**src/rtl/bcd_display_counter_pkg.sv**
```systemverilog
// Shared constants and helpers for the multi-digit BCD display counter.
// Digit range limit, blank segment pattern and load clamping.
package bcd_display_counter_pkg;

  localparam logic [3:0] DIGIT_MAX = 4'd9;
  localparam logic [6:0] SEG_BLANK = 7'b1111111;

  function automatic logic [3:0] bcd_clamp(input logic [3:0] nib);
    return (nib > DIGIT_MAX) ? DIGIT_MAX : nib;
  endfunction

endpackage

```
**src/rtl/bcd7seg.sv**
```systemverilog
// BCD to active-low seven-segment decoder.
// Bit k drives segment k (a..g); non-BCD codes go dark.
module bcd7seg (
  input  logic [3:0] bcd,
  output logic [6:0] seg
);

  always_comb begin
    seg = 7'b1111111;
    case (bcd)
      4'd0: seg = 7'b1000000;
      4'd1: seg = 7'b1111001;
      4'd2: seg = 7'b0100100;
      4'd3: seg = 7'b0110000;
      4'd4: seg = 7'b0011001;
      4'd5: seg = 7'b0010010;
      4'd6: seg = 7'b0000010;
      4'd7: seg = 7'b1111000;
      4'd8: seg = 7'b0000000;
      4'd9: seg = 7'b0010000;
      default: seg = 7'b1111111;
    endcase
  end

endmodule

```
**src/rtl/bcd_digit_cell.sv**
```systemverilog
// One BCD digit of the counter: next-value and carry/borrow logic.
// Cells chain through en/co so a carry ripples in one cycle.
module bcd_digit_cell
  import bcd_display_counter_pkg::*;
(
  input  logic [3:0] digit,
  input  logic       up,
  input  logic       en,
  input  logic       load,
  input  logic [3:0] load_nib,
  output logic [3:0] nxt,
  output logic       co
);

  always_comb begin
    nxt = digit;
    co  = 1'b0;
    if (load) begin
      nxt = bcd_clamp(load_nib);
    end else if (en && up) begin
      if (digit >= DIGIT_MAX) begin
        nxt = 4'd0;
        co  = 1'b1;
      end else begin
        nxt = digit + 4'd1;
      end
    end else if (en) begin
      if (digit == 4'd0) begin
        nxt = DIGIT_MAX;
        co  = 1'b1;
      end else begin
        nxt = digit - 4'd1;
      end
    end
  end

endmodule

```
**src/rtl/bcd_display_counter.sv**
```systemverilog
// Multi-digit up/down BCD counter with prescaler, preset load,
// wrap flag and per-digit seven-segment outputs.
module bcd_display_counter
  import bcd_display_counter_pkg::*;
#(
  parameter int DIGITS   = 4,
  parameter int TICK_DIV = 50000000,
  parameter int PRESC_W  = 26,
  parameter int LZ_BLANK = 0
) (
  input  logic                  CLOCK_50,
  input  logic                  RESET,
  input  logic                  run,
  input  logic                  up,
  input  logic                  load,
  input  logic [4*DIGITS-1:0]   load_value,
  output logic [4*DIGITS-1:0]   bcd,
  output logic                  tick,
  output logic                  wrap,
  output logic [7*DIGITS-1:0]   hex
);

  localparam int NB = 4 * DIGITS;
  localparam logic [PRESC_W-1:0] PRESC_LAST = PRESC_W'(TICK_DIV - 1);

  logic [PRESC_W-1:0] presc;
  logic               tick_cond;
  logic [NB-1:0]      bcd_next;
  logic               chain [DIGITS+1];

  assign tick_cond = run && (presc == PRESC_LAST);
  assign chain[0]  = tick_cond && !load;

  for (genvar i = 0; i < DIGITS; i++) begin : g_cell
    bcd_digit_cell u_cell (
      .digit    (bcd[4*i +: 4]),
      .up       (up),
      .en       (chain[i]),
      .load     (load),
      .load_nib (load_value[4*i +: 4]),
      .nxt      (bcd_next[4*i +: 4]),
      .co       (chain[i+1])
    );
  end

  always_ff @(posedge CLOCK_50 or posedge RESET) begin
    if (RESET) begin
      presc <= '0;
    end else if (load || tick_cond) begin
      presc <= '0;
    end else if (run) begin
      presc <= presc + 1'b1;
    end
  end

  // Carry out of the top digit only fires when every digit rolled over.
  always_ff @(posedge CLOCK_50 or posedge RESET) begin
    if (RESET) begin
      bcd  <= '0;
      tick <= 1'b0;
      wrap <= 1'b0;
    end else begin
      bcd  <= bcd_next;
      tick <= tick_cond && !load;
      wrap <= chain[DIGITS];
    end
  end

  for (genvar i = 0; i < DIGITS; i++) begin : g_seg
    logic [6:0] raw;

    bcd7seg u_seg (
      .bcd (bcd[4*i +: 4]),
      .seg (raw)
    );

    if (i > 0 && LZ_BLANK != 0) begin : g_lz
      assign hex[7*i +: 7] = (bcd[NB-1:4*i] == '0) ? SEG_BLANK : raw;
    end else begin : g_plain
      assign hex[7*i +: 7] = raw;
    end
  end

endmodule

```
**config.mk**
```make
export PLATFORM = ihp-sg13g2
export DESIGN_NAME = bcd_display_counter
export DESIGN_NICKNAME = d
export VERILOG_FILES = /design/src/rtl/bcd_display_counter_pkg.sv /design/src/rtl/bcd7seg.sv /design/src/rtl/bcd_digit_cell.sv /design/src/rtl/bcd_display_counter.sv
export SDC_FILE = /design/constraint.sdc
export NUM_CORES = 1
export LEC_CHECK = 0
export ABC_AREA = 0
export BUFFER_PORTS_ARGS = -buffer_cell sg13g2_buf_2
export CAP_MARGIN = 10
export CORE_MARGIN = 22
export CORE_UTILIZATION = 40
export CTS_CLUSTER_DIAMETER = 80
export DETAILED_ROUTE_END_ITERATION = 10
export SETUP_SLACK_MARGIN = 0.4
export SLEW_MARGIN = 25
export SYNTH_ARGS = -nofsm -noshare
export SYNTH_HDL_FRONTEND = slang
export SYNTH_HIERARCHICAL = 1
export SYNTH_SLANG_ARGS = --single-unit
```
**constraint.sdc**
```tcl
create_clock -name CLOCK_50 -period 3.6 [get_ports CLOCK_50]
set_input_delay 0.36 -clock CLOCK_50 [delete_from_list [all_inputs] [get_ports CLOCK_50]]
set_output_delay 0.36 -clock CLOCK_50 [all_outputs]
set_load 0.1 [all_outputs]
```
# After elaboration in Yosys (flattened, before gate mapping)

Memories as Yosys holds them, arrays and structs flattened.
Index checks and enable logic that the tools add are counted.

Mux-type cells: 46
Add/sub/neg operators: 9
Equality and inequality tests: 1
Reductions and logical operators: 17
Order comparisons: 8

Operators with widths:

| cell                                                                | number |
|---|---|
| 4-bit 2-to-1 mux                                                    | 24 |
| 26-bit 2-to-1 mux                                                   | 2 |
| 26-bit by 1-bit adder with 26-bit output (second input constant)    | 1 |
| 26-bit == test (second input constant)                              | 1 |
| 1-bit 2-to-1 mux                                                    | 20 |
| 4-bit by 1-bit adder with 4-bit output (second input constant)      | 4 |
| 4-bit greater-or-equal comparator (second input constant)           | 4 |
| 4-bit greater-than comparator (second input constant)               | 4 |
| 4-bit zero test                                                     | 4 |
| 4-bit by 1-bit subtractor with 4-bit output (second input constant) | 4 |
| 3-bit nonzero test                                                  | 4 |
| 1-bit logical AND                                                   | 6 |
| 2-bit nonzero test                                                  | 1 |
| 1-bit zero test                                                     | 1 |
| 1-bit logical OR                                                    | 1 |

Word-level logic and storage cells: 92
Bits in read-only memories: 448
Flip-flop bits (word level): 44
Memories: 4

Memories:

| memory          | words | bits a word | read ports | clocked after memory_dff | write ports | RTL line      | RTL |
|---|---|---|---|---|---|---|---|
| (no name shown) | 16    | 7           | 1          | 0                        | 0           | bcd7seg.sv:10 | `case (bcd)` |
| (no name shown) | 16    | 7           | 1          | 0                        | 0           | bcd7seg.sv:10 |  |
| (no name shown) | 16    | 7           | 1          | 0                        | 0           | bcd7seg.sv:10 |  |
| (no name shown) | 16    | 7           | 1          | 0                        | 0           | bcd7seg.sv:10 |  |

# Longest topological paths before layout

Gate-level depths: netlist (run 1).

Depth in word-level cells: 15
Depth in mapped cells: 16

# Modules after synthesis

Netlist (run 1), hierarchy kept.

By module, submodules not included:

| module                       | area each (um^2) | cells each | times used | seq. area each (um^2) |
|---|---|---|---|---|
| bcd_display_counter          | 3480.0           | 176        | 1          | 2155.5 |
| bcd_digit_cell               | 442.6            | 47         | 4          | 0.0 |
| bcd7seg (g_seg[1].u_seg ...) | 215.9            | 25         | 2          | 0.0 |
| bcd7seg (g_seg[3].u_seg)     | 248.5            | 26         | 1          | 0.0 |
| bcd7seg (g_seg[0].u_seg)     | 237.6            | 26         | 1          | 0.0 |

# Worst setup path before layout (run 1)

Ideal clock, no wire load.

Path type: register to register
From: register presc[14]
To: register bcd[14]
Clock period less this slack: 2.684 ns
Data arrival time: 2.557 ns
Stages on the path, launching flop included: 17
Slack: 0.916 ns
Required time: 3.473 ns
Cells stage by stage: dfrbpq_1 nand4_1 nor4_1 nand4_1 buf_4 nor3_1 inv_1 nor3_1 inv_1 nor3_1 inv_1 nor3_1 inv_1 or2_1 o21ai_1 a221oi_1 a21oi_1

RTL lines:

| element                  | RTL line                  | RTL |
|---|---|---|
| start: declaration       | bcd_display_counter.sv:26 | `logic [PRESC_W-1:0] presc;` |
| start signal: assignment | bcd_display_counter.sv:52 | `presc <= presc + 1'b1;` |
| end signal: assignment   | bcd_display_counter.sv:63 | `bcd <= bcd_next;` |
| end: declaration         | bcd_display_counter.sv:17 | `output logic [4*DIGITS-1:0] bcd,` |

==> metrics.yaml, run 1 <==
status: "finished clean"
cts_tree: "built"
worst-path-buf-inv: 5
syn_to_final_growth_pct: 14.1
first_global_vias: 3480
finalMaxSlewViolations: 0
cts_buffers: 9
cts-resized-gates: 0
worst_pin_slew_ns: 0.399
synth_area_sq_um: 6170
drive_gt1_frac: 0.151
place_hpwl_um: 10300
ctsHoldBuffers: 0
min_delay_path_depth: 3
htreeDepth: 3
place_ws_ns: 0.588
rsz0062_at_grt: "no"
yosysWarnings: 11
clock_path_buffers: 2
die_width_um: 168
fin_ws_ns: 0.799
multi_input_area_sq_um: 3630
irDropWorstVdd_uv: 2120
slowest_stage: "nor3_1"
worstPathArrival_ns: 2.91
seqPwrFrac: 0.509
finalHoldViolations: 0
clockRootBuffer: "buf_4"
cp_top_family: "simple AND/OR/NAND/NOR gates"
grt-ovfl-total: 0
fill_cells: 943
internal-power_w: 0.000877
reg2reg_depth: 16
place_congestion: 0.535
yosysTopAreaCellShare: 0.349
hp-class: "input port to flop"
synth_cells: 466
fmax_mhz: 357
grt.total_usage: 0.0620
path_class: "flop to flop"
startpoint_type: "flop"
dieArea_sq_um: 28300
synth_commonest_cells: "nor2_1, dfrbpq_1, o21ai_1"
relSlewSlack: 0.841
ys.flop_type: "dfrbpq_1"
period_share: 0.778
syn_avg_cell_area_sq_um: 13.2
io_buffer_count: 66
worst_ep_required_time_ns: 3.71
combPwrFrac: 0.337
ant_nets: 0
power_frac_clock: 0.154
fin_crit_ns: 2.80
cts_setup_buffers: 0
rows: 32
nNetsFinal: 597
ys_types: 32
grt_antenna_before_repair: 0
p_per_area_nw_per_um2: 193
drt_pass1_iterations: 4
die_h_um: 168
core_sq_um: 15000
skew_ns: 0.00894
whs_ns: 0.309
clkSlewWorstSetupHoldPaths_ns: 0.05
drv_fanout: 0
insertion_delay_ns: 0.23
tap_cells: 0
grt_max_degree: 9
crit_top_cell: "inv_1"
yosys.area.top_type: "dfrbpq_1"
power.leakage_nw: 521
path_depth: 16
drtIter0Drc: 240
regToRegSetupSlack_ns: 0.80
vias: 3631
p_sw_w: 0.000484
path_cells: "nand4_1 -> nor4_1 -> nand4_1 -> nor3_1 -> buf_1 -> inv_1 -> nor3_1 -> inv_1 -> nor3_2 -> inv_1 -> nor3_2 -> inv_1 -> or2_1 -> o21ai_1 -> a221oi_1 -> a21oi_1"
finalSetupTns_ns: 0
yosysMostFrequentCell: "nor2_1"
start_util: 0.412
syn-num-nets: 487
routed_wl_um: 13000
ys_seq_elements: 44
clock_sinks: 44
critPathMaxFanout: 7
yosysSeqAreaShare: 0.349
io_pins: 67
sw_frac_of_total: 0.355
antenna_cells: 0
final_util: 0.470
grt_pass1_wl_um: 21100
wl_per_cell_um: 22.5
ff_latch_area_sq_um: 2160
drc: 0
setup_viol: 0
drv_cap: 0
synthTopCellsByArea: "dfrbpq_1, nor2_1, o21ai_1"
slowest_delay_ns: 0.30
end_kind: "flop"
via_per_inst: 6.28
placed cells by master, fill, tap and decap left out, types with 4 or more instances in the layout:
cell type / Yosys / layout
buf_2: 4 / 66
buf_1: 3 / 49
and4_1: 4 / 4
a22oi_1: 15 / 15
nor2b_1: 4 / 4
nand2b_2: 4 / 4
dfrbpq_1: 44 / 44
nor3_1: 16 / 14
nand4_1: 10 / 10
and2_1: 8 / 8
or2_1: 10 / 10
inv_1: 27 / 31
nand3_1: 24 / 24
xnor2_1: 10 / 10
a221oi_1: 16 / 16
nand2b_1: 34 / 34
nor4_1: 14 / 14
a21oi_1: 38 / 38
o21ai_1: 44 / 44
a21o_1: 5 / 5
buf_4: 2 / 9
xor2_1: 9 / 9
nor2_1: 65 / 65
nand2_1: 37 / 37
power by group through the flow:
stage	sequential, W	combinational (W)	clock, W
finish	0.000692	0.000459	0.000210
global route	0.000694	0.000488	0.000233
CTS	0.000692	0.000461	0.000217
detailed placement	0.000701	0.000460	0
global placement	0.000700	0.000457	0
floorplan	0.000773	0.000296	0
cell families (layout without fill, tap and decap cells):
kind of cell | Yosys count | count (layout) | synth area share
AOI/OAI and AO/OA | 118 | 118 | 0.195
xor gates and xnor gates | 19 | 19 | 0.0447
buffers and inverters | 43 | 155 | 0.0647
DFF | 44 | 44 | 0.349
and+or+nand+nor | 242 | 242 | 0.346
sequential cells by signal, indices dropped and copies added, names as in the netlist:
register	flops
bcd	16
presc	26
tick	1
wrap	1
layout make-up:
type                       instances  share of cell area
multi-input combinational        379               0.516
sequential                        44               0.306
timing repair buffer             115               0.136
inverter                          27              0.0209
clock buffer                       9              0.0186
clock inverter                     4             0.00309
worst paths after layout:
path,startpoint,to
hold reg to reg,presc[21],presc[21]
min in group asynchronous,RESET,bcd[8]
setup reg to reg,presc[14],bcd[14]
hold / removal,load_value[11],bcd[8]
max in group asynchronous,RESET,presc[13]
setup / recovery,presc[14],bcd[14]
tightest hold or removal path: stages:
cell and delay [ns]:
buf_2 0.06, o21ai_1 0.04, a22oi_1 0.04
per-layer routing:
layer	track usage	up-vias	wire length [um]	share of wire
Metal3	0.0895	100	5350	0.41
Metal2	0.168	1632	7240	0.56
Metal1	-	1899	-	-
Metal4	0	0	412	0.032
Metal5	0	-	0	0
through the flow:
stage	instances	power [W]	instance area, sq um
2_1_floorplan	466	0.00107	6170
3_3_place_gp	565	0.00116	6870
3_5_place_dp	565	0.00116	6870
4_1_cts	578	0.00137	7020
5_1_grt	578	0.00141	7040
6_report	578	0.00136	7040
Note: power is estimated with default switching activity, not from simulation.
==> run 2, diff against run 1 <==
--- a/config.mk
+++ b/config.mk
@@ -5,7 +5,7 @@
 export SDC_FILE = /design/constraint.sdc
 export NUM_CORES = 1
 export LEC_CHECK = 0
-export ABC_AREA = 0
+export ABC_AREA = 1
 export BUFFER_PORTS_ARGS = -buffer_cell sg13g2_buf_2
 export CAP_MARGIN = 10
 export CORE_MARGIN = 22
==> constraint.sdc (replaced) <==
create_clock -name CLOCK_50 -period 2.3 [get_ports CLOCK_50]
set_input_delay 0.23 -clock CLOCK_50 [delete_from_list [all_inputs] [get_ports CLOCK_50]]
set_output_delay 0.23 -clock CLOCK_50 [all_outputs]
set_load 0.1 [all_outputs]
==> run 2 against run 1 <==
Net effect:
- the flow now finishes with violations (negative setup slack)
- largest cell class unchanged
- global-route usage increased by 0.55 points
- clock power is 63% higher
- power is 56% higher
- sequential cell count did not move
- via count is 9.8% higher
==> metrics.yaml, run 2 <==
status: "complete, but fails checks"
violations: "negative setup slack"
synth_cells: 514
r2r-start: "presc[23]"
yosysMostFrequentCell: "nand2_1"
syn_to_final_growth_pct: 35.9
drv_cap: 0
die_width_um: 168
irDropWorstVdd_uv: 3410
crit_top_cell: "buf_1"
cts_buffers: 9
drt_pass1_iterations: 4
rows: 32
ys_seq_elements: 44
start_util: 0.411
fill_cells: 874
antenna_cells: 0
place_congestion: 0.531
vias: 3988
drtIter0Drc: 194
worst_pin_slew_ns: 0.235
first_global_vias: 3955
clockRootBuffer: "buf_4"
reg2reg_depth: 38
worst_ep_required_time_ns: 2.41
drc: 0
htreeDepth: 3
synthTopCellsByArea: "dfrbpq_1, nand2_1, nand3_1"
grt_pass1_wl_um: 22600
critPathMaxFanout: 2
ant_nets: 0
wl_per_cell_um: 19.2
startpoint_type: "flop"
fmax_mhz: 335
fin_crit_ns: 2.99
ff_latch_area_sq_um: 2160
finalHoldViolations: 0
ys.flop_type: "dfrbpq_1"
insertion_delay_ns: 0.24
slowest_delay_ns: 0.19
setup_viol: 11
via_per_inst: 5.25
seqPwrFrac: 0.516
yosysTopAreaCellShare: 0.350
final_util: 0.558
min_delay_path_depth: 3
min_to: "bcd[2]"
routed_wl_um: 14600
ctsHoldBuffers: 0
finalMaxSlewViolations: 0
grt_max_degree: 9
combPwrFrac: 0.322
yosysWarnings: 11
hp-class: "input port to flop"
dieArea_sq_um: 28200
synth_area_sq_um: 6150
end_kind: "flop"
multi_input_area_sq_um: 3690
fin_ws_ns: -0.688
reg2reg_to: "presc[24]"
grt.total_usage: 0.0675
yosys.area.top_type: "dfrbpq_1"
relSlewSlack: 0.906
slowest_stage: "dfrbpq_2"
io_buffer_count: 66
internal-power_w: 0.00138
sw_frac_of_total: 0.347
layout_common_cells: "buf_1, nand2_1, buf_2, nand3_1, inv_1"
io_pins: 67
whs_ns: 0.173
rsz0062_at_grt: "yes"
grt-ovfl-total: 0
syn_avg_cell_area_sq_um: 12.0
power_frac_clock: 0.162
grt_antenna_before_repair: 0
period_share: 1.30
ys_types: 28
clkSlewWorstSetupHoldPaths_ns: 0.05
max_flop_register: "presc"
place_hpwl_um: 10500
core_sq_um: 15000
hold_path_startpoint: "load_value[2]"
total_power_w: 0.00212
largest_reg_flops: 26
synth_commonest_cells: "nand2_1, nand3_1, inv_1"
reg_top3: "presc x26, bcd x16"
tap_cells: 0
yosysSeqAreaShare: 0.350
clock_path_buffers: 2
p_per_area_nw_per_um2: 254
skew_ns: 0.00744
clock_sinks: 44
p_sw_w: 0.000736
final_common_cell: "buf_1"
nNetsFinal: 776
worstPathArrival_ns: 3.10
drive_gt1_frac: 0.278
drv_fanout: 0
regToRegSetupSlack_ns: -0.69
cts_tree: "built"
syn-num-nets: 535
power.leakage_nw: 456
path_class: "flop to flop"
die_h_um: 168
run 2: changes by cell type after synthesis, sizes merged, moves of 13 or more:
cell and delta:
o21ai -20, nand2 +121, buf -14, nor4 -13
a221oi -16, nand3 +33, inv +38, nand2b -24
run 2: final cells by class:
| type | count | area share |
|---|---|---|
| sequential | 44 | 0.259 |
| clock buffer | 12 | 0.0182 |
| multi-input combinational | 403 | 0.442 |
| clock inverter | 4 | 0.00261 |
| timing repair buffer | 232 | 0.229 |
| inverter | 65 | 0.0495 |
run 2: stage by stage:
stage	worst slack [ns]	setup TNS (ns)	area, sq um	std cells
after floorplan	-0.220	-0.940	6240	514
after global placement	-0.178	-0.781	7510	680
after detailed placement	-0.263	-1.20	7510	680
after CTS	-0.233	-1.51	8090	751
after global routing	-0.782	-6.71	8360	760
final	-0.688	-4.33	8360	760
run 2: worst max-delay path by stage:
stage | start | to | slack (ns) | cells after the start
3_3_place_gp | presc[21] | bcd[15] | -0.18 | 27
2_1_floorplan | presc[23] | bcd[15] | -0.22 | 28
4_1_cts | presc[22] | wrap | -0.23 | 26
3_5_place_dp | presc[21] | bcd[15] | -0.26 | 27
5_1_grt | presc[18] | bcd[14] | -0.78 | 28
6_report | presc[23] | presc[24] | -0.69 | 38
run 2: cells by family after synthesis:
group	count (synthesis)	share of synthesized area
AOI/OAI and AO/OA	54	0.0808
xor gates and xnor gates	12	0.0283
buffers and inverters	67	0.0714
DFF	44	0.350
and+or+nand+nor	337	0.469
run 2: power groups by stage:
stage,Clock (W),Combinational (W),Sequential [W]
floorplan,0,0.000427,0.00121
global placement,0,0.000672,0.00111
detailed placement,0,0.000680,0.00111
CTS,0.000354,0.000682,0.00109
global route,0.000381,0.000726,0.00110
finish,0.000343,0.000683,0.00109
run 2: timing repair:
| item | in CTS | in global routing |
|---|---|---|
| resized for setup | 2 | 52 |
| setup endpoints to repair | 9 | 14 |
| setup buffers | 55 | 9 |
| pin swaps | 11 | 24 |
run 2: worst max-delay path: cells and delay by family (launching register included):
family                 cells  cell delay [ns]
flip-flops                 1             0.19
buffers and inverters     33             2.36
AND/OR/NAND/NOR            5             0.35
run 2: per-layer routing:
layer | part of all wire | wire [um] | vias up | global-route usage
Metal1 | - | - | 2183 | -
Metal2 | 0.57 | 8280 | 1708 | 0.175
Metal3 | 0.39 | 5700 | 95 | 0.100
Metal4 | 0.042 | 621 | 2 | 0.00385
Metal5 | 0.00068 | 10 | - | 0
==> run 3, diff against run 2 <==
--- a/config.mk
+++ b/config.mk
@@ -13,6 +13,7 @@
 export CTS_CLUSTER_DIAMETER = 80
 export DETAILED_ROUTE_END_ITERATION = 10
 export SETUP_SLACK_MARGIN = 0.4
+export SKIP_CTS_REPAIR_TIMING = 1
 export SLEW_MARGIN = 25
 export SYNTH_ARGS = -nofsm -noshare
 export SYNTH_HDL_FRONTEND = slang
==> run 3 against run 2 <==
Net effect:
- global-route usage is 0.52 points lower
- worst setup slack improved by 0.42 ns
- maximum frequency up 16%
- highest routed layer is now Metal4
- cell area fell by 6.9%
- clock skew grew 0.0023 ns
- hold slack improved by 0.0044 ns
- critical path depth down 12
- the run still ends with negative setup slack unresolved
- via count is 7.8% lower
- sequential share of layout area is 1.9 points higher
- clock power barely moved
- critical path type unchanged
- non-clock buffer count shrank 56
- largest power group unchanged
==> metrics.yaml, run 3 (synthesized netlist as in run 2, its figures left out) <==
core_sq_um: 15000
internal-power_w: 0.00138
setup_viol: 5
clockRootBuffer: "buf_4"
fin_ws_ns: -0.271
rows: 32
drv_fanout: 0
period_share: 1.12
status: "complete, but fails checks"
cts_buffers: 9
antenna_cells: 0
skew_ns: 0.00971
first_global_vias: 3739
place_congestion: 0.531
power.leakage_nw: 482
clock_sinks: 44
routed_wl_um: 13000
clkSlewWorstSetupHoldPaths_ns: 0.05
clock_path_buffers: 2
start_util: 0.411
power_frac_clock: 0.162
worstPathArrival_ns: 2.68
final_common_cell: "nand2_1"
slowest_delay_ns: 0.19
cts_tree: "built"
insertion_delay_ns: 0.23
largest_reg_flops: 26
worst-path-buf-inv: 4
worst_ep_required_time_ns: 2.41
layout_common_cells: "nand2_1, buf_1, buf_2, nand3_1, inv_1"
combPwrFrac: 0.321
place_hpwl_um: 10500
placed_cells: 680
multi_input_area_sq_um: 3630
finalMaxSlewViolations: 0
irDropWorstVdd_uv: 2790
ant_nets: 0
drive_gt1_frac: 0.243
cp_top_family: "simple AND/OR/NAND/NOR gates"
seqPwrFrac: 0.517
dieArea_sq_um: 28200
grt_antenna_before_repair: 0
htreeDepth: 3
syn_to_final_growth_pct: 26.5
relSlewSlack: 0.909
vias: 3675
p_sw_w: 0.000732
critPathMaxFanout: 3
crit_top_cell: "nor3_2"
drtIter0Drc: 155
via_per_inst: 5.22
p_per_area_nw_per_um2: 272
fill_cells: 908
grt_max_degree: 9
drt_pass1_iterations: 4
sw_frac_of_total: 0.346
tap_cells: 0
die_width_um: 168
stdcell_count: 704
slowest_stage: "dfrbpq_2"
grt_pass1_wl_um: 20900
finalHoldViolations: 0
die_h_um: 168
grt-ovfl-total: 0
path_class: "flop to flop"
wl_per_cell_um: 18.5
io_pins: 67
io_buffer_count: 66
hp-class: "input port to flop"
nNetsFinal: 720
drv_cap: 0
reg_top3: "presc x26, bcd x16"
fin_crit_ns: 2.57
grt.total_usage: 0.0622
fmax_mhz: 389
worst_pin_slew_ns: 0.229
startpoint_type: "flop"
rsz0062_at_grt: "yes"
final_util: 0.520
ff_latch_area_sq_um: 2160
drc: 0
violations: "negative setup slack"
max_flop_register: "presc"
end_kind: "flop"
==> run 3: power groups by stage <==
stage | clock (W) | sequential, W | combinational, W
2_1_floorplan | 0 | 0.00121 | 0.000427
3_3_place_gp | 0 | 0.00111 | 0.000672
3_5_place_dp | 0 | 0.00111 | 0.000680
4_1_cts | 0.000354 | 0.00109 | 0.000682
5_1_grt | 0.000381 | 0.00110 | 0.000722
6_report | 0.000342 | 0.00109 | 0.000679
==> run 3: path summary, 6_finish.rpt <==
kind	start	endpoint	slack, ns	cells after the start
hold reg to reg	presc[15]	presc[15]	0.37	3
min in group asynchronous	RESET	presc[17]	0.35	2
setup reg to reg	presc[23]	wrap	-0.27	26
setup / recovery	presc[23]	wrap	-0.27	26
max in group asynchronous	RESET	presc[9]	1.44	4
hold / removal	load_value[10]	bcd[10]	0.18	3
==> run 3: layout make-up <==
type / instances / area share
Timing Repair Buffer: 176 / 0.180
Clock inverter: 4 / 0.00280
Multi-Input combinational cell: 403 / 0.466
Inverter: 65 / 0.0531
Sequential cell: 44 / 0.278
Clock buffer: 12 / 0.0196
==> run 3: worst reg2reg max path, stage by stage, from the launching register on <==
cell and delay [ns]:
dfrbpq_2 0.19, nand2_2 0.05, nor3_2 0.12, nand2_2 0.08, nor3_2 0.07, nand3_1 0.15, nor2_2 0.10, inv_2 0.04
nor3_2 0.09, nand2_2 0.06, or2_1 0.11, a21oi_2 0.11, inv_2 0.05, nor3_2 0.08, nand2_1 0.07, or2_1 0.12
a21oi_2 0.11, inv_2 0.05, nor3_2 0.08, nand2_1 0.08, or2_1 0.12, a21oi_2 0.09, inv_2 0.06, nor3_2 0.12
nand2_2 0.08, or2_1 0.11, a21oi_1 0.06
==> run 3: stage by stage <==
step / instance area, sq um / setup TNS [ns] / hold WS [ns] / worst slack [ns] / power, W
6_report: 7780 / -1.28 / 0.177 / -0.271 / 0.00212
3_3_place_gp: 7510 / -0.781 / 0.357 / -0.178 / 0.00178
3_5_place_dp: 7510 / -1.20 / 0.357 / -0.263 / 0.00179
4_1_cts: 7690 / -1.35 / 0.160 / -0.289 / 0.00213
2_1_floorplan: 6240 / -0.940 / 0.275 / -0.220 / 0.00164
5_1_grt: 7780 / -3.01 / 0.158 / -0.541 / 0.00220
==> run 3: metal layers <==
metal / vias to the layer above / track usage / routed length, um
Metal1: 2067 / - / -
Metal2: 1558 / 0.157 / 7370
Metal3: 50 / 0.0985 / 5380
Metal4: 0 / 0 / 245
Metal5: - / 0 / 0
